[src/rtl/rr_request_agent.sv]
// Requester-side agent for the 4-way round-robin arbiter: per-client pending counters
// drive request lines; each accepted grant runs a fixed-length burst, then a one-cycle release.
//
//   state   | meaning
//   IDLE    | sampling grant, waiting for a one-hot grant to a requesting client
//   BURST   | driving beats 0..BURST_LEN-1 for the latched owner
//   RELEASE | one cycle with request[owner] forced low so the arbiter rotates
module rr_request_agent #(
    parameter int NCH       = 4,
    parameter int BURST_LEN = 4,
    parameter int CNT_W     = 3,
    localparam int SRC_W    = (NCH > 1) ? $clog2(NCH) : 1
) (
    input  logic               clk,
    input  logic               reset,
    input  logic [NCH-1:0]     push,
    input  logic [NCH-1:0]     grant,
    output logic [NCH-1:0]     request,
    output logic               bus_valid,
    output logic [SRC_W-1:0]   bus_src,
    output logic [3:0]         bus_beat,
    output logic [NCH-1:0]     done,
    output logic [NCH*CNT_W-1:0] pending,
    output logic               overflow,
    output logic               grant_err
);

    typedef enum logic [1:0] {IDLE, BURST, RELEASE} state_t;

    localparam logic [3:0]       LAST    = 4'(BURST_LEN - 1);
    localparam logic [CNT_W-1:0] CNT_MAX = {CNT_W{1'b1}};

    state_t               state, state_nx;
    logic [SRC_W-1:0]     owner, owner_nx;
    logic [SRC_W-1:0]     gidx;
    logic                 grant_multi, grant_one;
    logic                 complete;
    logic                 valid_nx;
    logic [SRC_W-1:0]     src_nx;
    logic [3:0]           beat_nx;
    logic [NCH-1:0]       done_nx;
    logic [NCH-1:0]       req_nx;
    logic [NCH*CNT_W-1:0] pend_nx;
    logic                 ovf_nx, gerr_nx;

    always_comb begin
        gidx = '0;
        for (int i = 0; i < NCH; i++) begin
            if (grant[i]) gidx = SRC_W'(i);
        end
        grant_multi = (grant & (grant - NCH'(1))) != '0;
        grant_one   = (grant != '0) && !grant_multi;
    end

    always_comb begin
        state_nx = state;
        owner_nx = owner;
        valid_nx = 1'b0;
        src_nx   = '0;
        beat_nx  = '0;
        done_nx  = '0;
        gerr_nx  = grant_err;
        complete = 1'b0;
        case (state)
            IDLE: begin
                // request is checked too, so a grant to an idle client is dropped
                if (grant_one && ((grant & request) != '0)) begin
                    state_nx      = BURST;
                    owner_nx      = gidx;
                    valid_nx      = 1'b1;
                    src_nx        = gidx;
                    done_nx[gidx] = (LAST == 4'd0);
                end else if (grant_multi) begin
                    gerr_nx = 1'b1;
                end
            end
            BURST: begin
                if (bus_beat == LAST) begin
                    complete = 1'b1;
                    state_nx = RELEASE;
                end else begin
                    valid_nx       = 1'b1;
                    src_nx         = owner;
                    beat_nx        = bus_beat + 4'd1;
                    done_nx[owner] = (beat_nx == LAST);
                end
            end
            RELEASE: state_nx = IDLE;
            default: state_nx = IDLE;
        endcase
    end

    always_comb begin
        pend_nx = pending;
        ovf_nx  = overflow;
        req_nx  = '0;
        for (int i = 0; i < NCH; i++) begin
            logic inc, dec;
            inc = push[i];
            dec = complete && (owner == SRC_W'(i));
            if (inc && !dec) begin
                if (pending[i*CNT_W +: CNT_W] == CNT_MAX) ovf_nx = 1'b1;
                else pend_nx[i*CNT_W +: CNT_W] = pending[i*CNT_W +: CNT_W] + CNT_W'(1);
            end else if (dec && !inc) begin
                pend_nx[i*CNT_W +: CNT_W] = pending[i*CNT_W +: CNT_W] - CNT_W'(1);
            end
            req_nx[i] = (pend_nx[i*CNT_W +: CNT_W] != '0) &&
                        !((state_nx == RELEASE) && (owner_nx == SRC_W'(i)));
        end
    end

    always_ff @(posedge clk) begin
        if (reset) begin
            state     <= IDLE;
            owner     <= '0;
            request   <= '0;
            bus_valid <= 1'b0;
            bus_src   <= '0;
            bus_beat  <= '0;
            done      <= '0;
            pending   <= '0;
            overflow  <= 1'b0;
            grant_err <= 1'b0;
        end else begin
            state     <= state_nx;
            owner     <= owner_nx;
            request   <= req_nx;
            bus_valid <= valid_nx;
            bus_src   <= src_nx;
            bus_beat  <= beat_nx;
            done      <= done_nx;
            pending   <= pend_nx;
            overflow  <= ovf_nx;
            grant_err <= gerr_nx;
        end
    end

endmodule

[config.mk]
export PLATFORM = asap7
export DESIGN_NAME = rr_request_agent
export DESIGN_NICKNAME = d
export VERILOG_FILES = /design/src/rtl/rr_request_agent.sv
export SDC_FILE = /design/constraint.sdc
export NUM_CORES = 1
export LEC_CHECK = 0
export ABC_AREA = 1
export BUFFER_PORTS_ARGS = -buffer_cell BUFx2_ASAP7_75t_R
export CAP_MARGIN = 20
export CORE_UTILIZATION = 45
export CORNER = BC
export DETAILED_ROUTE_END_ITERATION = 7
export PLACE_DENSITY = 0.7
export SETUP_SLACK_MARGIN = 2.0
export SLEW_MARGIN = 20
export SYNTH_ARGS = -nofsm -noshare
export SYNTH_HDL_FRONTEND = slang
export SYNTH_SLANG_ARGS = --single-unit
[constraint.sdc]
# times in ps, capacitances in fF
create_clock -name clk -period 180 [get_ports clk]
set_input_delay 27 -clock clk [delete_from_list [all_inputs] [get_ports clk]]
set_output_delay 27 -clock clk [all_outputs]
set_load 5 [all_outputs]
### Yosys cells after proc, flatten, opt, wreduce, memory -nomap -nowiden

Cells that the tools add are included.

* bits in registers: 33
* input port bits: 10
* output and inout bits: 29

* $add $sub $neg: 10
* $lt $le $gt $ge: 2
* equality and inequality tests: 14
* multiplexer cells: 38
* bitwise operators: 5
* reductions and logical operators: 48

Operators by type and width (count)
* two-way mux 3 bit: 12
* logical AND 1 bit: 23
* two-way mux 2 bit: 8
* two-way mux 1 bit: 14
* zero test 1 bit: 13
* adder 3 x 1 -> 3 bit, second input constant: 4
* bitwise AND 4 bit: 3
* equality test 3 bit, second input constant: 4
* nonzero test 3 bit: 4
* nonzero test 4 bit: 3
* subtractor 3 x 1 -> 3 bit, second input constant: 4
* equality test 2 bit, second input constant: 5
* equality test 4 x 2 -> 1 bit, second input constant: 2
* one-hot mux 2 bit (2 select lines): 2
* equality test 2 x 1 -> 1 bit, second input constant: 3
* zero test 2 bit: 3
* adder 4 x 1 -> 4 bit, second input constant: 1
* subtractor 4 x 1 -> 4 bit, second input constant: 1
* < comparator 2 x 3 -> 1 bit, second input constant: 1
* AND reduction 3 bit: 1
* OR reduction 3 bit: 1
* demux 1 bit (select 2 bit): 1
* greater-or-equal comparator 2 x 1 -> 1 bit, second input constant: 1
* NOT 1 bit: 2
* one-hot mux 1 bit (2 select lines): 1

### Logic depth before layout (Yosys ltp)

Gate-level depths: netlist (run 1).

* depth after elaboration: 13
* mapped depth: 10
* mapped depth without buffers: 10

### Worst setup path before layout (run 1)

OpenSTA, ideal clock, no wires.

* kind: reg-to-reg
* from: register bus_beat[2]
* to: register request[2]
* library setup time: 15.4 ps
* arrival: 186.7 ps
* path slack: -22.1 ps
* stages on the path, launching flop included: 10
* period minus slack after synthesis: 202.1 ps
* cells stage by stage: DFFHQNx1 > NAND2x2 > INVx2 > NAND3x2 > NOR2x2 > XOR2x2 > NAND2x1 > NAND2x1 > NOR2x1 > AOI21x1

* word-level cells in the longest chain between the ends: 9

Ends and longest elaborated chain
* start: declaration: line 21 `output logic [3:0] bus_beat,`
* start signal: assignment: line 130 `bus_beat <= beat_nx;`
* equality test 4 x 2 -> 1 bit (*): line 78 `if (bus_beat == LAST) begin`
* two-way mux 1 bit: line 78
* two-way mux 1 bit: line 64 `case (state)`
* logical AND 1 bit: line 100 `dec = complete && (owner == SRC_W'(i));`
* logical AND 1 bit / zero test 1 bit (equally long branches): line 104, 101
* two-way mux 3 bit / logical AND 1 bit (equally long branches): line 104, 101
* two-way mux 3 bit: line 101 `if (inc && !dec) begin`
* nonzero test 3 bit: line 107 `req_nx[i] = (pend_nx[i*CNT_W +: CNT_W] != '0) &&`
* logical AND 1 bit (*): line 107
* end signal: assignment: line 127 `request <= req_nx;`
* end: declaration: line 18 `output logic [NCH-1:0] request,`

Mark *: on every way between the ends. The rest lies on a longest branch, timed or not.
A chain may end at the register's enable or synchronous reset.

### Worst setup path in the final report (run 1)

Ends and elaborated chain as after synthesis.

==> out/metrics.yaml, run 1 <==
finish:
  fillCellCount: 332
  drive_gt1_frac: 0.4006
  fin_cells: 400
  layout.nets: 351
  utilization: 0.6200
  area_growth_pct: 32.21
  antenna-diode-count: 0
run_status:
  violations: "setup timing"
  status: "finished, violations left"
global_routing:
  grt_pass1_vias: 2089
  grt_max_degree: 14
  m3_usage: 0.1304
  busiest_layer: "M2"
  grt_overflow_total: 0
  use_m4: 0.02433
  grt_use_m2: 0.1509
  grt_pass1_wl_um: 884
  grt.total_usage: 0.06686
clock_network:
  clockBufferDepth: 2
  clock-sinks: 33
  clk_pin_slew_ps: 23
  clock_latency_ps: 37
  cts_tree: "done"
  root_buffer: "BUFx2"
  cts_buffers: 5
  htree_num_levels: 2
power_and_ir_drop:
  power_density_nw_per_um2: 16310
  leakage_nw: 25.68
  total_power_mw: 0.6412
  vdd_ir_drop_max_mv: 4.546
floorplan:
  core_sq_um: 63.42
  dieArea_sq_um: 102.6
  num_rows: 29
  die_y_um: 10.13
  start_util: 0.4690
  io_pins: 39
  die_w_um: 10.13
logic_synthesis:
  synth_area_per_cell_sq_um: 0.1171
  ys_seq_area_frac: 0.3235
  yosys-top-cells-count: "INVx1 (49), NOR2x1 (36), DFFHQNx1 (33)"
  yosys.area.top_type: "DFFHQNx1"
  ys_top_cells_by_area: "DFFHQNx1 (32%), NOR2x1 (11%), NAND2x1 (8.8%)"
  async_flop_share: 0
  synth_cell_types: 25
  ys_ff_latch: 33
  ys_warn_count: 1
  synth_flop_cell: "DFFHQNx1"
  yosysTopAreaCellShare: 0.3235
  synth.net_count: 264
  synthCells: 254
  syn_area_sq_um: 29.74
  synth_most_common_cell: "INVx1"
critical_path:
  critPathLaunchType: "flop"
  cp_common_cell: "NAND2x1"
  r2r_end: "request[2]"
  path_depth: 9
  crit_required_ps: 209
  cp-endpoint: "request[2]"
  path_cells: "NAND2x2, INVx3, NAND3x2, NOR2x2, XOR2x2, NAND2x1, NAND2x1, NOR2x1, AOI21x1"
  crit_buf_inv: 1
  cpLargestDelayFamily: "simple AND/OR/NAND/NOR gates"
  cp-end-kind: "flop"
  r2r_slack_ps: -6
  critPathLaunch: "bus_beat[2]"
  reg2reg_from: "bus_beat[2]"
  slowest_delay_ps: 49
  reg2reg_depth: 9
  worst_path_max_delay_cell: "DFFHQNx2"
  crit_path_max_fanout: 5
  worst-setup-path-type: "reg2reg"
  cp.arrival_ps: 215
timing:
  rsz0062_at_grt: "yes"
  fmax_mhz: 5385
  hold_viol_final: 0
  slew_viol_final: 0
  worst_pin_slew_ps: 41.38
  fin_hold_ws_ps: 19.19
  setup_ws_ps: -5.713
  skew_ps: 2.661
  slew-limit-headroom: 0.8707
  setup_violations: 10
  period_share: 1.032
  period_needed_ps: 185.7
drt:
  avgViaCountPerCell: 5.398
  dr.pass1.iters: 2
  wl_per_cell_um: 1.298
  drt_iter0_markers: 20
  drcViolationCount: 0
  wl_um: 519
  dr_total_vias: 2159
  antenna_left: 0
run:
  maxCapViolCount: 0
place:
  hpwl_um: 418.6
  post-place-cells: 381
  port_buffers: 38
  place_ws_ps: -19.34
  gp_congestion: 0.5323
hold_path:
  min_path_type: "in2reg"
==> cells in the final DEF (no fill, tap or decap), types with 5 or more instances in the layout <==
cell	instances
BUFx3	41
BUFx2	46
OAI21x1	18
AO21x1	9
AND2x2	16
NOR2x1	34
INVx2	7
NAND2x1	30
NOR2x2	5
INVx1	47
DFFHQNx1	32
AND3x1	6
NAND3x1	7
AOI21x1	13
==> stage by stage <==
step	area, sq um	setup TNS (ps)
after floorplan	29.83	-218.8
after detailed placement	37.03	-201.9
after global placement	37.03	-161.2
after global routing	39.32	-127.0
final	39.32	-28.67
after CTS	38.53	-32.17
==> flip-flops by register name, summed over array words and instances (netlist names) <==
signal / cells
bus_src: 2
overflow: 1
pending: 12
done: 4
grant_err: 1
bus_beat: 4
bus_valid: 1
request: 4
state: 2
owner: 2
==> tightest hold or removal path, stage by stage <==
cell    delay, ps
BUFx2          12
OR5x2          22
NOR2x1          8
==> routing by layer <==
layer / vias to the layer above / part of all wire / routed length, um
M7: - / 0 / 0
M6: 0 / 0 / 0
M5: 0 / 0.033 / 17
M4: 24 / 0.075 / 39
M3: 95 / 0.47 / 243
M2: 1085 / 0.42 / 219
M1: 955 / - / -
==> where the power goes <==
part | leakage (nW) | internal, mW | switching (mW)
clock network | 0.348 | 0.0586 | 0.0908
registers | 5.41 | 0.294 | 0.0122
logic | 19.9 | 0.0773 | 0.108
total | 25.7 | 0.430 | 0.211
==> worst min path at each step <==
| stage | startpoint | endpoint | slack, ps | cells after the start |
|---|---|---|---|---|
| floorplan | reset | request[2] | 32 | 2 |
| global placement | grant_err | grant_err | 46 | 2 |
| detailed placement | grant_err | grant_err | 47 | 2 |
| CTS | reset | state[0] | 19 | 3 |
| global route | reset | done[1] | 19 | 3 |
| finish | reset | done[1] | 19 | 3 |
==> timing repair <==
action	in CTS	in global routing
pin swaps	18	11
setup endpoints to repair	17	17
hold buffers	0	0
cloned	1	0
setup buffers	5	5
gates resized for setup	4	4
==> logic make-up after synthesis <==
| family | synth area share |
|---|---|
| and+or+nand+nor | 0.3902 |
| buffers and inverters | 0.08873 |
| AOI/OAI and AO/OA | 0.1760 |
| DFF | 0.3235 |
| xor gates and xnor gates | 0.02157 |
==> layout make-up <==
cell class,count,area [sq um],area share
Clock buffer,8,0.5832,0.01483
Inverter,55,2.537,0.06452
Multi-Input combinational cell,165,18.23,0.4635
Sequential cell,33,9.637,0.2451
Tap cell,58,1.691,0.04301
Timing Repair Buffer,81,6.648,0.1691
(Power assumes the default switching activity.)
==> inputs of run 2 (changes only) <==
--- a/config.mk
+++ b/config.mk
@@ -8,6 +8,7 @@
 export ABC_AREA = 1
 export BUFFER_PORTS_ARGS = -buffer_cell BUFx2_ASAP7_75t_R
 export CAP_MARGIN = 20
+export CORE_ASPECT_RATIO = 2
 export CORE_UTILIZATION = 45
 export CORNER = BC
 export DETAILED_ROUTE_END_ITERATION = 7
==> run 2 against run 1 <==
  * The flow still finishes with violations (setup timing)
  * Core utilization increased by 0.70 points
  * First-iteration DRC count is 35% lower
  * Via count rose by 1.1%
  * Critical endpoint unchanged
  * Largest power group unchanged
==> out/metrics.yaml, run 2 (synthesized netlist as in run 1, its figures left out) <==
run_status:
  status: "finished, violations left"
  violations: "setup timing"
finish:
  antenna-diode-count: 0
  drive_gt1_frac: 0.4012
  area_growth_pct: 35.54
  fillCellCount: 336
  largest_register_ff_count: 12
  mostFrequentLayoutCell: "INVx1"
  layout.nets: 348
  largest_register: "pending"
  final_cell_mix: "INVx1 (46), BUFx3 (41), BUFx2 (38)"
  design_area_sq_um: 40.31
run:
  maxCapViolCount: 0
power_and_ir_drop:
  p_comb_frac: 0.251
  clockPowerShare: 0.332
  leakage_nw: 25.81
  p_switching_mw: 0.2189
  power_frac_seq: 0.417
  vdd_ir_drop_max_mv: 9.559
  power_density_nw_per_um2: 18300
  internal-power_mw: 0.5190
  switching_share: 0.2966
place:
  hpwl_um: 459.9
  place_area_sq_um: 37.62
  gp_congestion: 0.4939
  place_ws_ps: -24.51
  port_buffers: 38
global_routing:
  grt_max_degree: 14
  grt_overflow_total: 0
  grt_pass1_wl_um: 945
  grt_pass1_vias: 2283
  grt.total_usage: 0.07042
timing:
  setup_violations: 9
  hold_viol_final: 0
  rsz0062_at_grt: "yes"
  fmax_mhz: 5272
  slew-limit-headroom: 0.8691
  fin_setup_tns_ps: -50.06
  skew_ps: 2.891
  period_needed_ps: 189.7
  worst_pin_slew_ps: 41.89
  setup_ws_ps: -9.686
  slew_viol_final: 0
  period_share: 1.054
critical_path:
  crit_path_max_fanout: 5
  r2r_end: "request[2]"
  cp-end-kind: "flop"
  r2r_slack_ps: -10
  reg2reg_from: "bus_beat[2]"
  path_cells: "NAND2x2, INVx3, NAND3x2, NOR2x2, XOR2x2, NAND2x1, NAND2x1, NOR2x1, AOI21x1"
  cpLargestDelayFamily: "simple AND/OR/NAND/NOR gates"
  worst_path_max_delay_cell: "DFFHQNx2"
  worst-setup-path-type: "reg2reg"
  cp_common_cell: "NAND2x1"
  crit_required_ps: 214
  reg2reg_depth: 9
  critPathLaunchType: "flop"
  cp.arrival_ps: 223
  crit_buf_inv: 1
  slowest_delay_ps: 48
drt:
  dr.pass1.iters: 3
  antenna_left: 0
  avgViaCountPerCell: 5.161
  wl_m2_um: 193
  m4WireLength_um: 37
  dr_total_vias: 2183
  m3_length_um: 323
  wl_per_cell_um: 1.355
  drt_iter0_markers: 13
  drcViolationCount: 0
  wl_um: 573
floorplan:
  core_sq_um: 64.30
  start_util: 0.4626
  die_y_um: 13.50
  die_w_um: 7.748
  num_rows: 42
  dieArea_sq_um: 104.6
  io_pins: 39
hold_path:
  worst_hold_startpoint: "reset"
  min_to: "done[2]"
  min_delay_path_depth: 3
  min_path_type: "in2reg"
clock_network:
  htree_num_levels: 2
  hold_buffers: 0
  cts_buffers: 5
  clock_latency_ps: 41
  cts_tree: "done"
  root_buffer: "BUFx4"
  clockBufferDepth: 2
  clock-sinks: 33
  clk_pin_slew_ps: 16
## run 2: power by group through the flow
| stage | Clock, mW | Combinational, mW | Sequential, mW |
|---|---|---|---|
| after floorplan | 0 | 0.127 | 0.318 |
| after global placement | 0 | 0.177 | 0.317 |
| after detailed placement | 0 | 0.179 | 0.317 |
| after CTS | 0.248 | 0.183 | 0.308 |
| after global routing | 0.256 | 0.193 | 0.308 |
| final | 0.245 | 0.185 | 0.308 |
## run 2: layout make-up
class	instances	area [sq um]	area share
inverter	55	2.552	0.06329
sequential	33	9.637	0.2391
tap	84	2.449	0.06076
multi-input combinational	165	18.34	0.4550
timing repair buffer	78	6.284	0.1559
clock buffer	8	1.050	0.02604
## run 2: worst min-delay path, cell delays in order
cell	delay, ps
BUFx2	13
OR5x2	22
NOR2x1	8
## run 2: worst max path at each step
stage           startpoint    endpoint  slack, ps  cells past startpoint
5_1_grt        bus_beat[2]  request[2]        -16                      9
6_report       bus_beat[2]  request[2]        -10                      9
3_3_place_gp   bus_beat[2]  request[2]        -21                      9
4_1_cts        bus_beat[2]  request[2]         -9                      9
3_5_place_dp   bus_beat[2]  request[2]        -25                      9
2_1_floorplan  bus_beat[2]  request[2]        -21                      9
## run 2: per-layer routing
layer,vias up,part of all wire,GRT usage
M4,20,0.065,0.02204
M3,80,0.56,0.1650
M2,1135,0.34,0.1274
M1,948,-,-
M6,0,0,0
M5,0,0.031,0.02229
M7,-,0,0
## run 2: through the flow
stage	power (mW)	std cells	hold slack [ps]	utilization
2_1_floorplan	0.4446	254	31.83	-
3_3_place_gp	0.4942	405	45.93	0.5850
3_5_place_dp	0.4963	405	45.99	0.5850
4_1_cts	0.7391	417	19.05	0.6143
5_1_grt	0.7578	423	17.34	0.6270
6_report	0.7379	423	17.07	0.6270
## run 2: timing repair
| item | 4_1_cts | 5_1_grt |
|---|---|---|
| cloned | 1 | 0 |
| gates resized for setup | 6 | 6 |
| setup buffers | 3 | 6 |
| pin swaps | 15 | 11 |
| endpoints found under the setup margin | 17 | 18 |
==> inputs of run 3 (changes only) <==
==> constraint.sdc (replaced) <==
# times in ps, capacitances in fF
create_clock -name clk -period 160 [get_ports clk]
set_input_delay 24 -clock clk [delete_from_list [all_inputs] [get_ports clk]]
set_output_delay 24 -clock clk [all_outputs]
set_load 5 [all_outputs]
==> run 3 against run 2 <==
  * The flow still finishes with violations (setup timing)
  * Sequential power is 12% higher
  * Setup slack worse by 18 ps
  * Combinational power is 30% higher
  * Count of clock-buffer cells in the layout stayed put
  * Clock skew is 1.1 ps lower
  * First-iteration DRC count is 7.7% lower
  * Sequential share of layout area is 1.2 points lower
  * Flip-flop and latch count stayed put
  * Global-route usage is 0.11 points higher
  * Critical path depth stayed put
  * Hold slack worse by 1.9 ps
  * Core utilization is 3.2 points higher
==> out/metrics.yaml, run 3 (synthesized netlist as in run 1, its figures left out) <==
clock_network:
  clock_latency_ps: 41
  hold_buffers: 0
  clockBufferDepth: 2
  htree_num_levels: 2
  clock-sinks: 33
  clk_pin_slew_ps: 15
  cts_tree: "done"
  cts_buffers: 5
  root_buffer: "BUFx4"
timing:
  slew-limit-headroom: 0.8799
  worst_pin_slew_ps: 38.43
  slew_viol_final: 0
  period_needed_ps: 187.4
  setup_violations: 25
  hold_viol_final: 0
  fmax_mhz: 5336
  fin_hold_ws_ps: 15.18
  rsz0062_at_grt: "yes"
  skew_ps: 1.774
  period_share: 1.171
  setup_ws_ps: -27.40
finish:
  drive_gt1_frac: 0.4482
  multiInputGateArea_sq_um: 18.40
  largest_register_ff_count: 12
  layout.nets: 366
  mostFrequentLayoutCell: "BUFx3"
  area_growth_pct: 42.50
  fin_cells: 441
  largest_register: "pending"
  final_cell_mix: "BUFx3 (53), INVx1 (41), BUFx2 (36)"
  fillCellCount: 342
  regArea_sq_um: 9.637
  antenna-diode-count: 0
  design_area_sq_um: 42.38
floorplan:
  die_y_um: 13.50
  start_util: 0.4626
  io_pins: 39
  dieArea_sq_um: 104.6
  num_rows: 42
  core_sq_um: 64.30
  die_w_um: 7.748
critical_path:
  cp-endpoint: "request[2]"
  cp.arrival_ps: 221
  r2r_slack_ps: -27
  critPathLaunch: "bus_beat[2]"
  cp-end-kind: "flop"
  critPathLaunchType: "flop"
  crit_required_ps: 194
  reg2reg_depth: 9
  r2r_end: "request[2]"
  worst-setup-path-type: "reg2reg"
  crit_path_max_fanout: 5
  reg2reg_from: "bus_beat[2]"
global_routing:
  grt_overflow_total: 0
  grt.total_usage: 0.07149
  grt_max_degree: 14
  grt_pass1_vias: 2218
  grt_pass1_wl_um: 951
drt:
  drt_iter0_markers: 12
  drcViolationCount: 0
  dr.pass1.iters: 2
  m3_length_um: 333
  wl_m2_um: 201
  m4WireLength_um: 35
  avgViaCountPerCell: 5.190
  wl_um: 590
  antenna_left: 0
  dr_total_vias: 2289
  wl_per_cell_um: 1.338
run_status:
  status: "finished, violations left"
  violations: "setup timing"
hold_path:
  min_path_type: "in2reg"
power_and_ir_drop:
  vdd_ir_drop_max_mv: 12.53
  total_power_mw: 0.7890
  leakage_nw: 28.46
  power_density_nw_per_um2: 18620
place:
  post-place-cells: 416
  hpwl_um: 457.5
  place_area_sq_um: 38.62
  port_buffers: 38
  gp_congestion: 0.5053
run:
  maxCapViolCount: 0
[run 3: cell types whose count changed in the layout (fill, tap and decap cells not counted)]
cell / before / now
BUFx3: 41 / 53
BUFx6f: 0 / 9
INVx1: 46 / 41
INVx3: 1 / 4
BUFx12: 2 / 0
BUFx2: 38 / 36
AND2x2: 15 / 16
AND2x4: 2 / 1
AND3x1: 6 / 5
AND3x4: 0 / 1
BUFx4f: 0 / 1
INVx2: 8 / 9
INVx4: 0 / 1
[run 3: per-layer routing]
layer / up-vias / global-route usage / share of wire
M7: - / 0 / 0
M6: 0 / 0 / 0
M5: 0 / 0.02698 / 0.034
M4: 23 / 0.02445 / 0.059
M3: 79 / 0.1635 / 0.56
M2: 1203 / 0.1283 / 0.34
M1: 984 / - / -
[run 3: repair_timing]
item / in CTS / in global routing
gates cloned: 1 / 0
setup endpoints to repair: 24 / 33
resized for setup: 14 / 24
setup buffers: 4 / 12
pin swaps: 15 / 13
[run 3: worst min-delay path by stage]
stage	from	end	slack [ps]	depth (start not counted)
6_report	reset	state[0]	15	3
5_1_grt	reset	done[0]	15	3
4_1_cts	reset	done[1]	14	3
3_5_place_dp	grant_err	grant_err	47	2
3_3_place_gp	grant_err	grant_err	46	2
2_1_floorplan	reset	request[2]	29	2
[run 3: area by class of cell]
type	instances	share of cell area
clock buffer	8	0.01720
sequential	33	0.2274
multi-input combinational	165	0.4341
timing repair buffer	96	0.1999
inverter	55	0.06364
tap	84	0.05779
[run 3: where the power goes]
group	total, mW	leakage, nW	internal, mW	switching, mW
sequential	0.345	5.41	0.333	0.0121
clock	0.203	0.511	0.0986	0.104
combinational	0.241	22.5	0.109	0.132
[run 3: critical path: stages, from the launching register on]
cell and delay (ps):
DFFHQNx2 47, NAND2x2 13, INVx3 11, NAND3x2 25
NOR2x2 15, XOR2x2 28, NAND2x1 8, NAND2x1 11
NOR2x1 9, AOI21x1 9
[run 3: metrics by stage]
step	setup slack (ps)	util	TNS [ps]
floorplan	-41.24	-	-558.8
global placement	-41.07	0.6007	-585.7
detailed placement	-42.90	0.6007	-613.8
CTS	-26.96	0.6279	-366.5
global route	-33.10	0.6592	-536.8
finish	-27.40	0.6592	-406.6
